**config.mk**
```make
export PLATFORM = ihp-sg13g2
export DESIGN_NAME = interdevice_tx_arbiter_flat
export DESIGN_NICKNAME = d
export VERILOG_FILES = /design/src/rtl/types.sv /design/src/rtl/interdevice_tx_arbiter_if.sv /design/src/rtl/interdevice_tx_arbiter.sv /design/src/flat_wrapper.sv
export SDC_FILE = /design/constraint.sdc
export NUM_CORES = 1
export LEC_CHECK = 0
export BUFFER_PORTS_ARGS = -buffer_cell sg13g2_buf_4
export CORE_AREA = 18 18 119 122
export DETAILED_ROUTE_END_ITERATION = 7
export DIE_AREA = 0 0 137 140
export GPL_ROUTABILITY_DRIVEN = 0
export HOLD_SLACK_MARGIN = 0.1
export PLACE_DENSITY = 0.81
export SKIP_CTS_REPAIR_TIMING = 1
export SLEW_MARGIN = 5
export SYNTH_ARGS = -nofsm -noshare
export SYNTH_HDL_FRONTEND = slang
export SYNTH_SLANG_ARGS = --single-unit
```
**constraint.sdc**
```tcl
create_clock -name nocclk -period 1.4 [get_ports nocclk]
set_clock_uncertainty 0.1 [all_clocks]
set_input_delay 0.14 -clock nocclk [delete_from_list [all_inputs] [get_ports nocclk]]
set_output_delay 0.14 -clock nocclk [all_outputs]
set_load 0.005 [all_outputs]
```
**src/rtl/types.sv**
```systemverilog
// Shared flit types for the inter-device link.
package types;

  typedef struct packed {
    logic       is_ack;
    logic [3:0] seq;
    logic [2:0] dest;
  } header_t;

  typedef struct packed {
    header_t     header;
    logic [23:0] payload;
  } flit_t;

endpackage

```
**src/rtl/interdevice_tx_arbiter_if.sv**
```systemverilog
// Source handshakes, waiting-ACK status and TX port of the inter-device TX arbiter.
interface interdevice_tx_arbiter_if;

  types::flit_t ack_flit;
  logic         ack_flit_valid;
  logic         ack_flit_ready;

  types::flit_t resend_flit;
  logic         resend_flit_valid;
  logic         resend_flit_ready;

  types::flit_t new_flit;
  logic         new_flit_valid;
  logic         new_flit_ready;

  logic         ack_buffer_full;

  types::flit_t interdevice_tx_flit;
  logic         interdevice_tx_valid;
  logic         interdevice_tx_ready;

  logic [1:0]   tx_src;
  logic         starve_event;

  // Environment side: flit sources, waiting-ACK controller and physical link.
  modport master (
    output ack_flit, ack_flit_valid, input ack_flit_ready,
    output resend_flit, resend_flit_valid, input resend_flit_ready,
    output new_flit, new_flit_valid, input new_flit_ready,
    output ack_buffer_full,
    input  interdevice_tx_flit, interdevice_tx_valid, output interdevice_tx_ready,
    input  tx_src, starve_event
  );

  // Arbiter side.
  modport slave (
    input  ack_flit, ack_flit_valid, output ack_flit_ready,
    input  resend_flit, resend_flit_valid, output resend_flit_ready,
    input  new_flit, new_flit_valid, output new_flit_ready,
    input  ack_buffer_full,
    output interdevice_tx_flit, interdevice_tx_valid, input interdevice_tx_ready,
    output tx_src, starve_event
  );

endinterface

```
**src/rtl/interdevice_tx_arbiter.sv**
```systemverilog
// Fixed-priority (ACK > resend > new) TX arbiter with starvation promotion, feeding a
// one-entry output register in front of the inter-device link.
module interdevice_tx_arbiter #(
  parameter int unsigned STARVE_LIMIT = 8
) (
  input logic                     nocclk,
  input logic                     rst_n,
  interdevice_tx_arbiter_if.slave tx_if
);

  localparam int unsigned CntW = $clog2(STARVE_LIMIT + 1);
  localparam logic [CntW-1:0] CntMax = CntW'(STARVE_LIMIT);

  typedef enum logic [0:0] {StEmpty, StFull} state_e;
  typedef enum logic [1:0] {
    SrcNone   = 2'd0,
    SrcAck    = 2'd1,
    SrcResend = 2'd2,
    SrcNew    = 2'd3
  } src_e;

  state_e          state_q, state_d;
  types::flit_t    flit_q, flit_d;
  src_e            src_q, src_d;
  logic            starve_q, starve_d;
  logic [CntW-1:0] resend_cnt_q, resend_cnt_d;
  logic [CntW-1:0] new_cnt_q, new_cnt_d;

  logic tx_valid;
  logic load_en;
  logic ack_elig, resend_elig, new_elig;
  logic force_resend, force_new;
  src_e winner;

  assign tx_valid = (state_q == StFull);
  assign load_en  = (state_q == StEmpty) | (tx_valid & tx_if.interdevice_tx_ready);

  assign ack_elig    = tx_if.ack_flit_valid;
  assign resend_elig = tx_if.resend_flit_valid;
  // ACK-type new flits are never tracked, so a full waiting-ACK buffer must not block them.
  assign new_elig    = tx_if.new_flit_valid &
                       (!tx_if.ack_buffer_full | tx_if.new_flit.header.is_ack);

  always_comb begin
    force_resend = resend_elig && (resend_cnt_q == CntMax);
    force_new    = !force_resend && new_elig && (new_cnt_q == CntMax);
    winner       = SrcNone;
    if (force_resend) begin
      winner = SrcResend;
    end else if (force_new) begin
      winner = SrcNew;
    end else if (ack_elig) begin
      winner = SrcAck;
    end else if (resend_elig) begin
      winner = SrcResend;
    end else if (new_elig) begin
      winner = SrcNew;
    end
  end

  assign tx_if.ack_flit_ready    = load_en && (winner == SrcAck);
  assign tx_if.resend_flit_ready = load_en && (winner == SrcResend);
  assign tx_if.new_flit_ready    = load_en && (winner == SrcNew);

  always_comb begin
    state_d      = state_q;
    flit_d       = flit_q;
    src_d        = src_q;
    starve_d     = 1'b0;
    resend_cnt_d = resend_cnt_q;
    new_cnt_d    = new_cnt_q;

    if (load_en) begin
      if (winner != SrcNone) begin
        state_d  = StFull;
        src_d    = winner;
        starve_d = force_resend | force_new;
        case (winner)
          SrcAck:    flit_d = tx_if.ack_flit;
          SrcResend: flit_d = tx_if.resend_flit;
          SrcNew:    flit_d = tx_if.new_flit;
          default:   flit_d = flit_q;
        endcase

        // A grant opportunity is lost only when eligible and another source won.
        if (winner == SrcResend) begin
          resend_cnt_d = '0;
        end else if (resend_elig && (resend_cnt_q != CntMax)) begin
          resend_cnt_d = resend_cnt_q + 1'b1;
        end

        if (winner == SrcNew) begin
          new_cnt_d = '0;
        end else if (new_elig && (new_cnt_q != CntMax)) begin
          new_cnt_d = new_cnt_q + 1'b1;
        end
      end else begin
        state_d = StEmpty;
        src_d   = SrcNone;
      end
    end
  end

  always_ff @(posedge nocclk or negedge rst_n) begin
    if (!rst_n) begin
      state_q      <= StEmpty;
      flit_q       <= '0;
      src_q        <= SrcNone;
      starve_q     <= 1'b0;
      resend_cnt_q <= '0;
      new_cnt_q    <= '0;
    end else begin
      state_q      <= state_d;
      flit_q       <= flit_d;
      src_q        <= src_d;
      starve_q     <= starve_d;
      resend_cnt_q <= resend_cnt_d;
      new_cnt_q    <= new_cnt_d;
    end
  end

  assign tx_if.interdevice_tx_flit  = flit_q;
  assign tx_if.interdevice_tx_valid = tx_valid;
  assign tx_if.tx_src               = src_q;
  assign tx_if.starve_event         = starve_q;

  a_ready_onehot: assert property (@(posedge nocclk) disable iff (!rst_n)
    $onehot0({tx_if.ack_flit_ready, tx_if.resend_flit_ready, tx_if.new_flit_ready}));

  a_stall_stable: assert property (@(posedge nocclk) disable iff (!rst_n)
    (tx_valid && !tx_if.interdevice_tx_ready) |=> ($stable(flit_q) && $stable(src_q)));

endmodule

```
**src/flat_wrapper.sv**
```systemverilog
// flat-port wrapper written by rule: the top's interface ports become plain ports
module interdevice_tx_arbiter_flat 
#(
  parameter int unsigned STARVE_LIMIT = 8
)
  (nocclk, rst_n, tx_if_ack_flit, tx_if_ack_flit_valid, tx_if_ack_flit_ready, tx_if_resend_flit, tx_if_resend_flit_valid, tx_if_resend_flit_ready, tx_if_new_flit, tx_if_new_flit_valid, tx_if_new_flit_ready, tx_if_ack_buffer_full, tx_if_interdevice_tx_flit, tx_if_interdevice_tx_valid, tx_if_interdevice_tx_ready, tx_if_tx_src, tx_if_starve_event);
  interdevice_tx_arbiter_if tx_if_i ();
  input logic nocclk;
  input logic rst_n;
  input wire logic [$bits(tx_if_i.ack_flit)-1:0] tx_if_ack_flit;
  input wire logic [$bits(tx_if_i.ack_flit_valid)-1:0] tx_if_ack_flit_valid;
  output wire logic [$bits(tx_if_i.ack_flit_ready)-1:0] tx_if_ack_flit_ready;
  input wire logic [$bits(tx_if_i.resend_flit)-1:0] tx_if_resend_flit;
  input wire logic [$bits(tx_if_i.resend_flit_valid)-1:0] tx_if_resend_flit_valid;
  output wire logic [$bits(tx_if_i.resend_flit_ready)-1:0] tx_if_resend_flit_ready;
  input wire logic [$bits(tx_if_i.new_flit)-1:0] tx_if_new_flit;
  input wire logic [$bits(tx_if_i.new_flit_valid)-1:0] tx_if_new_flit_valid;
  output wire logic [$bits(tx_if_i.new_flit_ready)-1:0] tx_if_new_flit_ready;
  input wire logic [$bits(tx_if_i.ack_buffer_full)-1:0] tx_if_ack_buffer_full;
  output wire logic [$bits(tx_if_i.interdevice_tx_flit)-1:0] tx_if_interdevice_tx_flit;
  output wire logic [$bits(tx_if_i.interdevice_tx_valid)-1:0] tx_if_interdevice_tx_valid;
  input wire logic [$bits(tx_if_i.interdevice_tx_ready)-1:0] tx_if_interdevice_tx_ready;
  output wire logic [$bits(tx_if_i.tx_src)-1:0] tx_if_tx_src;
  output wire logic [$bits(tx_if_i.starve_event)-1:0] tx_if_starve_event;
  assign tx_if_i.ack_flit = tx_if_ack_flit;
  assign tx_if_i.ack_flit_valid = tx_if_ack_flit_valid;
  assign tx_if_ack_flit_ready = tx_if_i.ack_flit_ready;
  assign tx_if_i.resend_flit = tx_if_resend_flit;
  assign tx_if_i.resend_flit_valid = tx_if_resend_flit_valid;
  assign tx_if_resend_flit_ready = tx_if_i.resend_flit_ready;
  assign tx_if_i.new_flit = tx_if_new_flit;
  assign tx_if_i.new_flit_valid = tx_if_new_flit_valid;
  assign tx_if_new_flit_ready = tx_if_i.new_flit_ready;
  assign tx_if_i.ack_buffer_full = tx_if_ack_buffer_full;
  assign tx_if_interdevice_tx_flit = tx_if_i.interdevice_tx_flit;
  assign tx_if_interdevice_tx_valid = tx_if_i.interdevice_tx_valid;
  assign tx_if_i.interdevice_tx_ready = tx_if_interdevice_tx_ready;
  assign tx_if_tx_src = tx_if_i.tx_src;
  assign tx_if_starve_event = tx_if_i.starve_event;
  interdevice_tx_arbiter #(.STARVE_LIMIT(STARVE_LIMIT)) u_core (.nocclk(nocclk), .rst_n(rst_n), .tx_if(tx_if_i));
endmodule
```
After elaboration in Yosys (flattened, before gate mapping):

Cells that the tools add are included.
Widths: inputs -> output; s select.

* register bits after elaboration: 44
* output and inout bits: 39
* word-level logic and storage cells: 55

* add/sub/neg operators: 2
* equal/unequal tests: 7
* multiplexer cells: 14
* bitwise operators: 6
* reduce and logical (&&, ||, !) cells: 17

Operators by type and width (count)
* $pmux 32 s3: 1
* $mux 4: 4
* $mux 2: 6
* $reduce_and 3->1: 3
* $add 4x1->4 const B: 2
* $eq 4x4->1 const B: 2
* $logic_and 1x1->1: 8
* $ne 4x4->1 const B: 2
* $reduce_bool 2->1: 3
* $eq 2x2->1 const B: 2
* $mux 1: 3
* $or 1x1->1: 3
* $reduce_bool 3->1: 1
* $and 1x1->1: 2
* $eq 2x1->1 const B: 1
* $logic_not 1->1: 2
* $not 1->1: 1

Logic depth before layout (Yosys ltp):

Gate-level depths: netlist of the first run.

* word-level depth: 11
* depth in mapped cells: 8
* mapped depth without buffers: 5

Worst setup path after synthesis of the first run:

No wires, ideal clock.

* path kind: reg-to-reg
* from: register u_core.new_cnt_q[3]
* to: register u_core.flit_q (netlist bit u_core.tx_if.interdevice_tx_flit[10])
* data arrival time: 0.922 ns
* required time: 1.177 ns
* setup slack: 0.255 ns
* cell stages (with the launch flop): 9
* path buffers: 3
* cells stage by stage: dfrbpq_1 nor2b_2 nand4_1 buf_4 a21o_1 buf_4 buf_8 a22oi_1 o21ai_1

* cells in the longest elaborated chain, start to end: 7
* elaborated cells on any way between the ends: 11
* classes of those cells: 4 x eq/ne; 3 x mux; 4 x reduce/logical

Ends and longest elaborated chain
* start, declared: RTL line interdevice_tx_arbiter.sv:27 `logic [CntW-1:0] new_cnt_q, new_cnt_d;`
* start signal, assigned: RTL line interdevice_tx_arbiter.sv:118 `new_cnt_q <= new_cnt_d;`
* $eq 4x4->1 (*): RTL line interdevice_tx_arbiter.sv:46 `force_new = !force_resend && new_elig && (new_cnt_q == CntMax);`
* $logic_and 1x1->1 (*): RTL line interdevice_tx_arbiter.sv:46
* $mux 2 (*): RTL line interdevice_tx_arbiter.sv:50 `end else if (force_new) begin`
* $mux 2 (*): RTL line interdevice_tx_arbiter.sv:48 `if (force_resend) begin`
* $eq 2x2->1 or $eq 2x1->1 (tied branches): RTL line interdevice_tx_arbiter.sv:78 `case (winner)`
* $reduce_bool 3->1 (no line)
* $reduce_and 3->1 (no line)
* end signal, assigned: RTL line interdevice_tx_arbiter.sv:114 `flit_q <= flit_d;`
* end, declared: RTL line interdevice_tx_arbiter.sv:23 `types::flit_t flit_q, flit_d;`

Mark *: on every way between the ends. The rest lies on a longest branch, timed or not.
A chain may end at the register's enable or synchronous reset.

Worst setup path in the final report of the first run:

* from: register u_core.new_cnt_q[2]
* to: register u_core.flit_q (netlist bit u_core.tx_if.interdevice_tx_flit[8])

Same word-level chain as after synthesis.

==> impl_results.md, run 1 <==
* Leak Pwr at 208.6 nW
* HPWL after DPL at 11.87 mm
* Share of layout cells above drive strength 1 at 0.3339
* Max Cap Viol at 0
* Via count at 3,666
* Peak per-stage delay on the critical path at 0.23 ns
* Initial core utilization at 0.4730
* Top achievable clock speed at 706.8 MHz
* Synth area leader: dfrbpq_1
* First-pass GRT wire length at 21.87 mm
* Crit path max fanout at 6
* H-tree levels at 3
* First-pass DRT Iterations at 5
* Worst slew margin at 0.9062
* Synth top cells by count: a22oi_1 (64), dfrbpq_1 (44), o21ai_1 (42), nor2_1 (37), a21o_1 (35)
* Worst Hold Path Cells at 4
* Crit path DAT at 1.42 ns
* Total CTS buffers at 9
* Final cycle utilization of the critical path at 1.011
* Die extent in y at 140 µm
* Netlist Area Pre-Place at 4843 µm²
* Yosys cell types at 27
* Top cell type's share of synthesized area at 0.4453
* Area contributors post-synth: dfrbpq_1 (45%), a22oi_1 (14%), a21o_1 (9.2%)
* Final setup viols at 2
* Grt ovf at 0
* Drt drc at 0
* Hold Vio Cnt, Final at 0
* IO Count at 142
* Worst path depth at 9
* Hold_ws at 0.1129 ns
* Root Driver: buf_4
* Antenna diode count at 0
* Most common cell in the netlist: a22oi_1
* FF+latch area at 2161 µm²
* Ys Warns at 1
* Clk Latency, worst-skew pair at 0.23 ns
* Failing checks: setup timing
* Core Region at 10,240 µm²
* Critical Path Sink Type: register
* Mean area per synthesized cell at 15.72 µm²
* Total negative slack at -0.01548 ns
* Most used cell, CP: buf_1
* Final WS setup at -0.01487 ns
* CP max stage cell: dfrbpq_1
* Worst slew pin tran at 0.2353 ns
* N_taps at 0
* Cells after synthesis at 308
* Synth Register Bits at 44
* Power per Cell Area at 611.7 nW/µm²
* Multi-input gate area at 2333 µm²
* NumNets Final at 667
* Max VDD drop at 5.825 mV
* FP Rows at 27
* Syn_nets at 411
* Clock transition at the registers of the reported paths at 0.05 ns
* Hold_sp: tx_if_ack_flit[31]
* Die X-Extent at 137 µm
* Fillcell total at 368
* Detailed Route Iter0 Violations at 429
* RSZ-0062 raised after global routing: true
* Largest net degree at the start of global routing at 9
* Worst slack at placement at -0.003260 ns
* Required @ worst endpoint at 1.41 ns
* Top delay family on crit path: buffers and inverters
* Launch point of the worst reg-to-reg path: u_core.new_cnt_q[2]
* Post-DRT Antenna Nets at 0
* Number of global-route vias before repair at 3,060
* Avg WL per Cell at 30.74 µm
* Startpoint types: register
* Area Overhead vs Synth at 74.71%
* Worst Setup SP: u_core.new_cnt_q[2]
* Gr usage total at 0.1005
* Clock Path Buffers at 2
* Seq/Total Area, Yosys at 0.4453
* HP Class: in -> reg
* Setup CP Type: reg -> reg
* Routed WL at 17.40 mm
* Outcome: finished, violations left
* Final Slew Violations at 0
* Max-fanout violation count at 0
* Period minus WS final at 1.415 ns
* Main synth FF type: dfrbpq_1
* DIE AREA at 19,180 µm²
* Critical path buffers and inverters at 4
* Antenna violations before repair at 0
* R2R cell count at 9
* CTS tree: built
* Vias per inst at 6.477
* Clock tree sinks at 44
* Crit-path cells: nor2b_2 -> nand4_1 -> buf_2 -> a21o_1 -> buf_8 -> buf_1 -> buf_1 -> a22oi_1 -> o21ai_1
* IO Port Bufs at 141
registers in the layout, summed over array words and instances (netlist names):
name                               count
u_core.tx_if.interdevice_tx_flit      32
u_core.new_cnt_q                       4
u_core.tx_if.starve_event              1
u_core.tx_if.interdevice_tx_valid      1
u_core.resend_cnt_q                    4
u_core.tx_if.tx_src                    2
cell usage in the layout (no fill, tap or decap), drive strengths merged, types with 2 or more instances in the layout:
master / instances
nand4: 2
and3: 3
o21ai: 42
a21o: 35
and2: 3
nor2b: 6
a22oi: 64
dfrbpq: 44
nand3: 6
dlygate4sd3: 67
nor2: 38
nand2b: 4
buf: 215
nor3: 3
a21oi: 10
inv: 8
nand2: 10
nor4: 3
and4: 2
kinds of logic (layout without fill, tap and decap cells):
group	Yosys count	after routing	share of synthesized area
compound gates	151	151	0.3350
simple gates	81	81	0.1451
flops	44	44	0.4453
buf+inv	32	290	0.07460
area by class of cell:
cell class                      instances  share of cell area
Clock inverter                          4            0.002573
Inverter                                4            0.002573
Timing Repair Buffer                  273              0.4482
Clock buffer                            9             0.01544
Sequential cell                        44              0.2554
Multi-Input combinational cell        232              0.2758
power by group:
group / switching, mW / internal, mW / total, mW
clock: 0.293 / 0.245 / 0.538
combinational: 0.873 / 1.14 / 2.01
sequential: 0.291 / 2.34 / 2.63
total: 1.46 / 3.72 / 5.17
worst min-delay path: cells and delay by family:
kind	cells	cell delay, ns
buffers and inverters	1	0.06
AO/OA/AOI/OAI	1	0.05
AND/OR/NAND/NOR	2	0.15
through the flow:
stage	power, mW	utilization	area, µm²	instances
2_1_floorplan	3.376	-	4843	308
3_3_place_gp	4.280	0.6909	7074	474
3_5_place_dp	4.345	0.6909	7074	474
4_1_cts	4.871	0.7058	7227	487
5_1_grt	5.433	0.8263	8461	566
6_report	5.175	0.8263	8461	566
per-layer routing:
metal,track usage,vias up,wire (µm),share of wire
Metal4,0.001483,4,1383,0.079
Metal1,-,1698,-,-
Metal5,0,-,11,0.00063
Metal2,0.2825,1729,9675,0.56
Metal3,0.1389,235,6328,0.36
final timing paths:
path                                                             end  slack [ns]
worst min-delay path            u_core.tx_if.interdevice_tx_flit[31]        0.11
worst max register to register   u_core.tx_if.interdevice_tx_flit[8]       -0.01
min in group asynchronous                     u_core.resend_cnt_q[0]        0.37
max in group asynchronous        u_core.tx_if.interdevice_tx_flit[0]        0.38
worst min register to register                u_core.tx_if.tx_src[0]        0.20
worst max-delay path             u_core.tx_if.interdevice_tx_flit[8]       -0.01
Power figures use the tool's default switching activity.
==> run 2, diff against run 1 <==
CELL_PAD_IN_SITES_DETAIL_PLACEMENT = 1   (was not set)
CELL_PAD_IN_SITES_GLOBAL_PLACEMENT = 2   (was not set)
CORE_AREA = 18 18 149 152   (was 18 18 119 122)
DIE_AREA = 0 0 167 170   (was 0 0 137 140)
PLACE_DENSITY = not set   (was 0.81)
PLACE_DENSITY_LB_ADDON = 0.1   (was not set)
==> run 2 against run 1 <==
The run now ends clean; core utilization is 33 points lower; final area rose by 1.5%; critical path depth shrank 3; hold slack worse by 0.021 ns; clock power up 4.5%; die area grew 48%; register-to-register slack improved by 0.11 ns; via count is 12% lower; worst setup slack better by 0.069 ns; critical path type is now reg -> out; largest cell class unchanged.
==> impl_results.md, run 2 (same netlist as run 1, synthesis figures left out) <==
* Outcome: complete, no violations
* Vias per inst at 5.712
* RSZ-0062 raised after global routing: true
* Required @ worst endpoint at 1.16 ns
* R2R cell count at 8
* Peak per-stage delay on the critical path at 0.18 ns
* Largest register FFs at 32
* FP Rows at 35
* Worst slew margin at 0.8956
* Drt drc at 0
* Via count at 3,227
* Hold_sp: tx_if_ack_flit_valid
* Die X-Extent at 167 µm
* Antenna diode count at 0
* Max Cap Viol at 0
* Launch point of the worst reg-to-reg path: u_core.new_cnt_q[3]
* Finished Cell Area at 8588 µm²
* Worst slack at placement at 0.01305 ns
* Critical Path Sink Type: output pin
* IO Count at 142
* Critical R2R Capture: u_core.tx_if.interdevice_tx_flit[7]
* Hold_ws at 0.09215 ns
* DIE AREA at 28,390 µm²
* IO Port Bufs at 141
* Root Driver: buf_4
* Number of global-route vias before repair at 3,317
* Gr usage total at 0.07600
* Crit-path cells: nor2b_2 -> buf_1 -> a21oi_1 -> nor3_2 -> and2_1 -> buf_4
* Crit path DAT at 1.11 ns
* Top achievable clock speed at 742.8 MHz
* Antenna violations before repair at 0
* Die extent in y at 170 µm
* Power per Cell Area at 602.1 nW/µm²
* Worst Hold Path Cells at 3
* Clock transition at the registers of the reported paths at 0.05 ns
* Area Overhead vs Synth at 77.33%
* NumNets Final at 666
* Clock tree sinks at 44
* Period minus WS final at 1.346 ns
* Final WS setup at 0.05381 ns
* Crit path max fanout at 5
* Post-DRT Antenna Nets at 0
* Most common cell after layout, fill and taps aside: buf_4
* Worst slew pin tran at 0.2617 ns
* Final Slew Violations at 0
* Share of layout cells above drive strength 1 at 0.3522
* Clock Path Buffers at 2
* Max-fanout violation count at 0
* Max VDD drop at 16.68 mV
* HP Class: in -> reg
* CTS tree: built
* N_taps at 0
* Hold Vio Cnt, Final at 0
* Top delay family on crit path: simple AND/OR/NAND/NOR gates
* Most frequent cells in the layout: buf_4 (162), dlygate4sd3_1 (67), a22oi_1 (64), o21ai_1 (42), dfrbpq_1 (42)
* Total CTS buffers at 9
* Critical path buffers and inverters at 2
* First-pass DRT Iterations at 4
* Endpoint, Worst Hold: u_core.tx_if.interdevice_tx_valid
* Routed WL at 16.69 mm
* Detailed Route Iter0 Violations at 133
* Final setup viols at 0
* Largest net degree at the start of global routing at 9
* First-pass GRT wire length at 23.90 mm
* Setup slack, reg-to-reg at 0.10 ns
* Startpoint types: register
* CP max stage cell: dfrbpq_1
* Grt ovf at 0
* HPWL after DPL at 13.12 mm
* Initial core utilization at 0.2804
* Final cycle utilization of the critical path at 0.9616
* Setup CP Type: reg -> out
* Avg WL per Cell at 29.55 µm
* Core Region at 17,270 µm²
* Leak Pwr at 578.8 nW
* Placed inst area at 7196 µm²
* Clk Latency, worst-skew pair at 0.23 ns
* H-tree levels at 3
## run 2: cell types whose count changed in the layout (fill, tap and decap cells not counted), sizes merged
cell  before  now
buf      215  214
## run 2: power breakdown
part           switching (mW)  internal (mW)  total (mW)
clock                   0.316          0.246       0.562
combinational           0.841           1.18        2.02
sequential              0.253           2.33        2.59
## run 2: worst register-to-register path: cells and delay by family, from the launching register on
family / cells / stage delay [ns]
DFF: 1 / 0.18
AOI/OAI and AO/OA: 2 / 0.17
and+or+nand+nor: 3 / 0.40
buffers and inverters: 3 / 0.34
## run 2: metrics by stage
| step | TNS (ns) | std cells | power, mW | utilization |
|---|---|---|---|---|
| 4_1_cts | -0.2949 | 488 | 5.016 | 0.4254 |
| 2_1_floorplan | 0 | 308 | 3.376 | - |
| 3_3_place_gp | 0 | 475 | 4.403 | 0.4166 |
| 3_5_place_dp | 0 | 475 | 4.440 | 0.4166 |
| 5_1_grt | -0.05822 | 565 | 5.482 | 0.4972 |
| 6_report | 0 | 565 | 5.170 | 0.4972 |
## run 2: routing by layer
layer	track usage	routed length, µm	share of wire	vias to the layer above
Metal4	0	97	0.0058	0
Metal2	0.1901	9233	0.55	1501
Metal5	0	0	0	-
Metal3	0.1226	7362	0.44	26
Metal1	-	-	-	1700
## run 2: cell type report
cell class,instances,area [µm²]
timing repair buffer,272,3908
clock buffer,9,130.6
sequential,44,2159
fill,1166,8686
multi-input combinational,232,2346
inverter,4,21.77
clock inverter,4,21.77
## run 2: worst max-delay path by stage
stage | start | endpoint | slack (ns) | cells after the start
after CTS | u_core.resend_cnt_q[3] | tx_if_resend_flit_ready | -0.20 | 5
after floorplan | u_core.new_cnt_q[3] | u_core.tx_if.interdevice_tx_flit[10] | 0.26 | 8
after global routing | u_core.new_cnt_q[3] | tx_if_new_flit_ready | -0.04 | 6
final | u_core.new_cnt_q[3] | tx_if_new_flit_ready | 0.05 | 6
after detailed placement | tx_if_resend_flit_valid | u_core.tx_if.interdevice_tx_flit[21] | 0.01 | 7
after global placement | tx_if_interdevice_tx_ready | u_core.tx_if.interdevice_tx_flit[21] | 0.005 | 7
==> run 3, diff against run 2 <==
PLACE_DENSITY_LB_ADDON = 0.05   (was 0.1)
SETUP_SLACK_MARGIN = 0.15   (was not set)
==> run 3 against run 2 <==
Critical endpoint is now u_core.tx_if.interdevice_tx_flit[25]; sequential power is essentially flat; largest power group unchanged; critical path type is now reg -> reg; global-route usage rose by 0.29 points; clock power rose by 3.6%; via count is 5.1% higher.
==> impl_results.md, run 3 (same netlist as run 1, synthesis figures left out) <==
* IO Count at 142
* Crit path max fanout at 5
* Final WS setup at 0.03880 ns
* Worst slew margin at 0.8706
* Detailed Route Iter0 Violations at 151
* Clock tree sinks at 44
* CTS tree: built
* Total CTS buffers at 9
* Clk Latency, worst-skew pair at 0.24 ns
* Max Cap Viol at 0
* Root Driver: buf_4
* Avg WL per Cell at 30.51 µm
* Top achievable clock speed at 734.6 MHz
* Antenna violations before repair at 0
* Period minus WS final at 1.361 ns
* Outcome: complete, no violations
* Largest register FFs at 32
* Grt ovf at 0
* Clock transition at the registers of the reported paths at 0.06 ns
* Number of global-route vias before repair at 3,324
* Post-Layout Cell Count at 583
* Core Region at 17,270 µm²
* Largest net degree at the start of global routing at 9
* First-pass DRT Iterations at 4
* Setup CP Type: reg -> reg
* Hold Vio Cnt, Final at 0
* Startpoint types: register
* Die X-Extent at 167 µm
* Gr usage total at 0.07891
* Worst slew pin tran at 0.3244 ns
* Clock Path Buffers at 2
* Initial core utilization at 0.2804
* Worst slack at placement at -0.02352 ns
* HPWL after DPL at 13.24 mm
* Routed WL at 17.79 mm
* Critical Path Sink Type: register
* Via count at 3,391
* IO Port Bufs at 141
* Max VDD drop at 10.76 mV
* Final setup viols at 0
* Crit path DAT at 1.38 ns
* Die extent in y at 170 µm
* Hold_ws at 0.04773 ns
* Util after Layout at 0.5086
* HP Class: in -> reg
* Setup slack, reg-to-reg at 0.04 ns
* Most frequent cells in the layout: buf_4 (160), dlygate4sd3_1 (67), a22oi_1 (64), buf_1 (43)
* N_taps at 0
* Share of layout cells above drive strength 1 at 0.3499
* Leak Pwr at 564.9 nW
* DIE AREA at 28,390 µm²
* Vias per inst at 5.816
* Total negative slack at 0 ns
* Final Slew Violations at 0
* Final cycle utilization of the critical path at 0.9723
* Antenna diode count at 0
* Drt drc at 0
* FP Rows at 35
* Most common cell after layout, fill and taps aside: buf_4
* Placed Cells incl. Taps at 475
* NumNets Final at 684
* H-tree levels at 3
* Post-DRT Antenna Nets at 0
* First-pass GRT wire length at 24.72 mm
* Area Overhead vs Synth at 81.42%
* RSZ-0062 raised after global routing: true
* Required @ worst endpoint at 1.42 ns
* Max-fanout violation count at 0
* Power per Cell Area at 598.4 nW/µm²
[run 3: layout make-up]
cell class,count,area [µm²]
Sequential cell,44,2159
Fill cell,1175,8488
Clock buffer,9,130.6
Inverter,4,21.77
Timing Repair Buffer,290,4101
Multi-Input combinational cell,232,2351
Clock inverter,4,21.77
[run 3: worst paths after layout]
| check | endpoint | cells after the start | startpoint |
|---|---|---|---|
| worst max-delay path | u_core.tx_if.interdevice_tx_flit[25] | 9 | u_core.new_cnt_q[1] |
| worst min-delay path | u_core.tx_if.interdevice_tx_flit[4] | 3 | tx_if_resend_flit[4] |
| worst max register to register | u_core.tx_if.interdevice_tx_flit[25] | 9 | u_core.new_cnt_q[1] |
| worst min register to register | u_core.resend_cnt_q[3] | 2 | u_core.resend_cnt_q[3] |
| max in group asynchronous | u_core.tx_if.interdevice_tx_flit[9] | 4 | rst_n |
| min in group asynchronous | u_core.tx_if.interdevice_tx_flit[27] | 2 | rst_n |
[run 3: worst max-delay path, cell delays in order, from the launching register on]
cell and delay, ns:
dfrbpq_2 0.21, nor2_2 0.07, nand4_1 0.12, buf_2 0.11, a21o_2 0.17, buf_1 0.09
buf_8 0.09, buf_2 0.10, a22oi_1 0.10, o21ai_1 0.06
[run 3: layer usage]
metal,track usage,share of wire,up-vias,routed length [µm]
Metal5,0,0,-,0
Metal4,0.001147,0.019,0,338
Metal3,0.1278,0.44,53,7862
Metal2,0.1955,0.54,1598,9583
Metal1,-,-,1740,-
[run 3: report_power, final]
part           switching [mW]  total (mW)  internal [mW]
Sequential              0.255        2.59           2.33
Combinational           0.876        2.09           1.21
Clock                   0.336       0.582          0.246
Total                    1.47        5.26           3.79
[run 3: metrics by stage]
step | total power, mW | cell area, µm²
floorplan | 3.376 | 4843
global placement | 4.313 | 7045
detailed placement | 4.342 | 7045
CTS | 4.925 | 7198
global route | 5.570 | 8785
finish | 5.257 | 8785
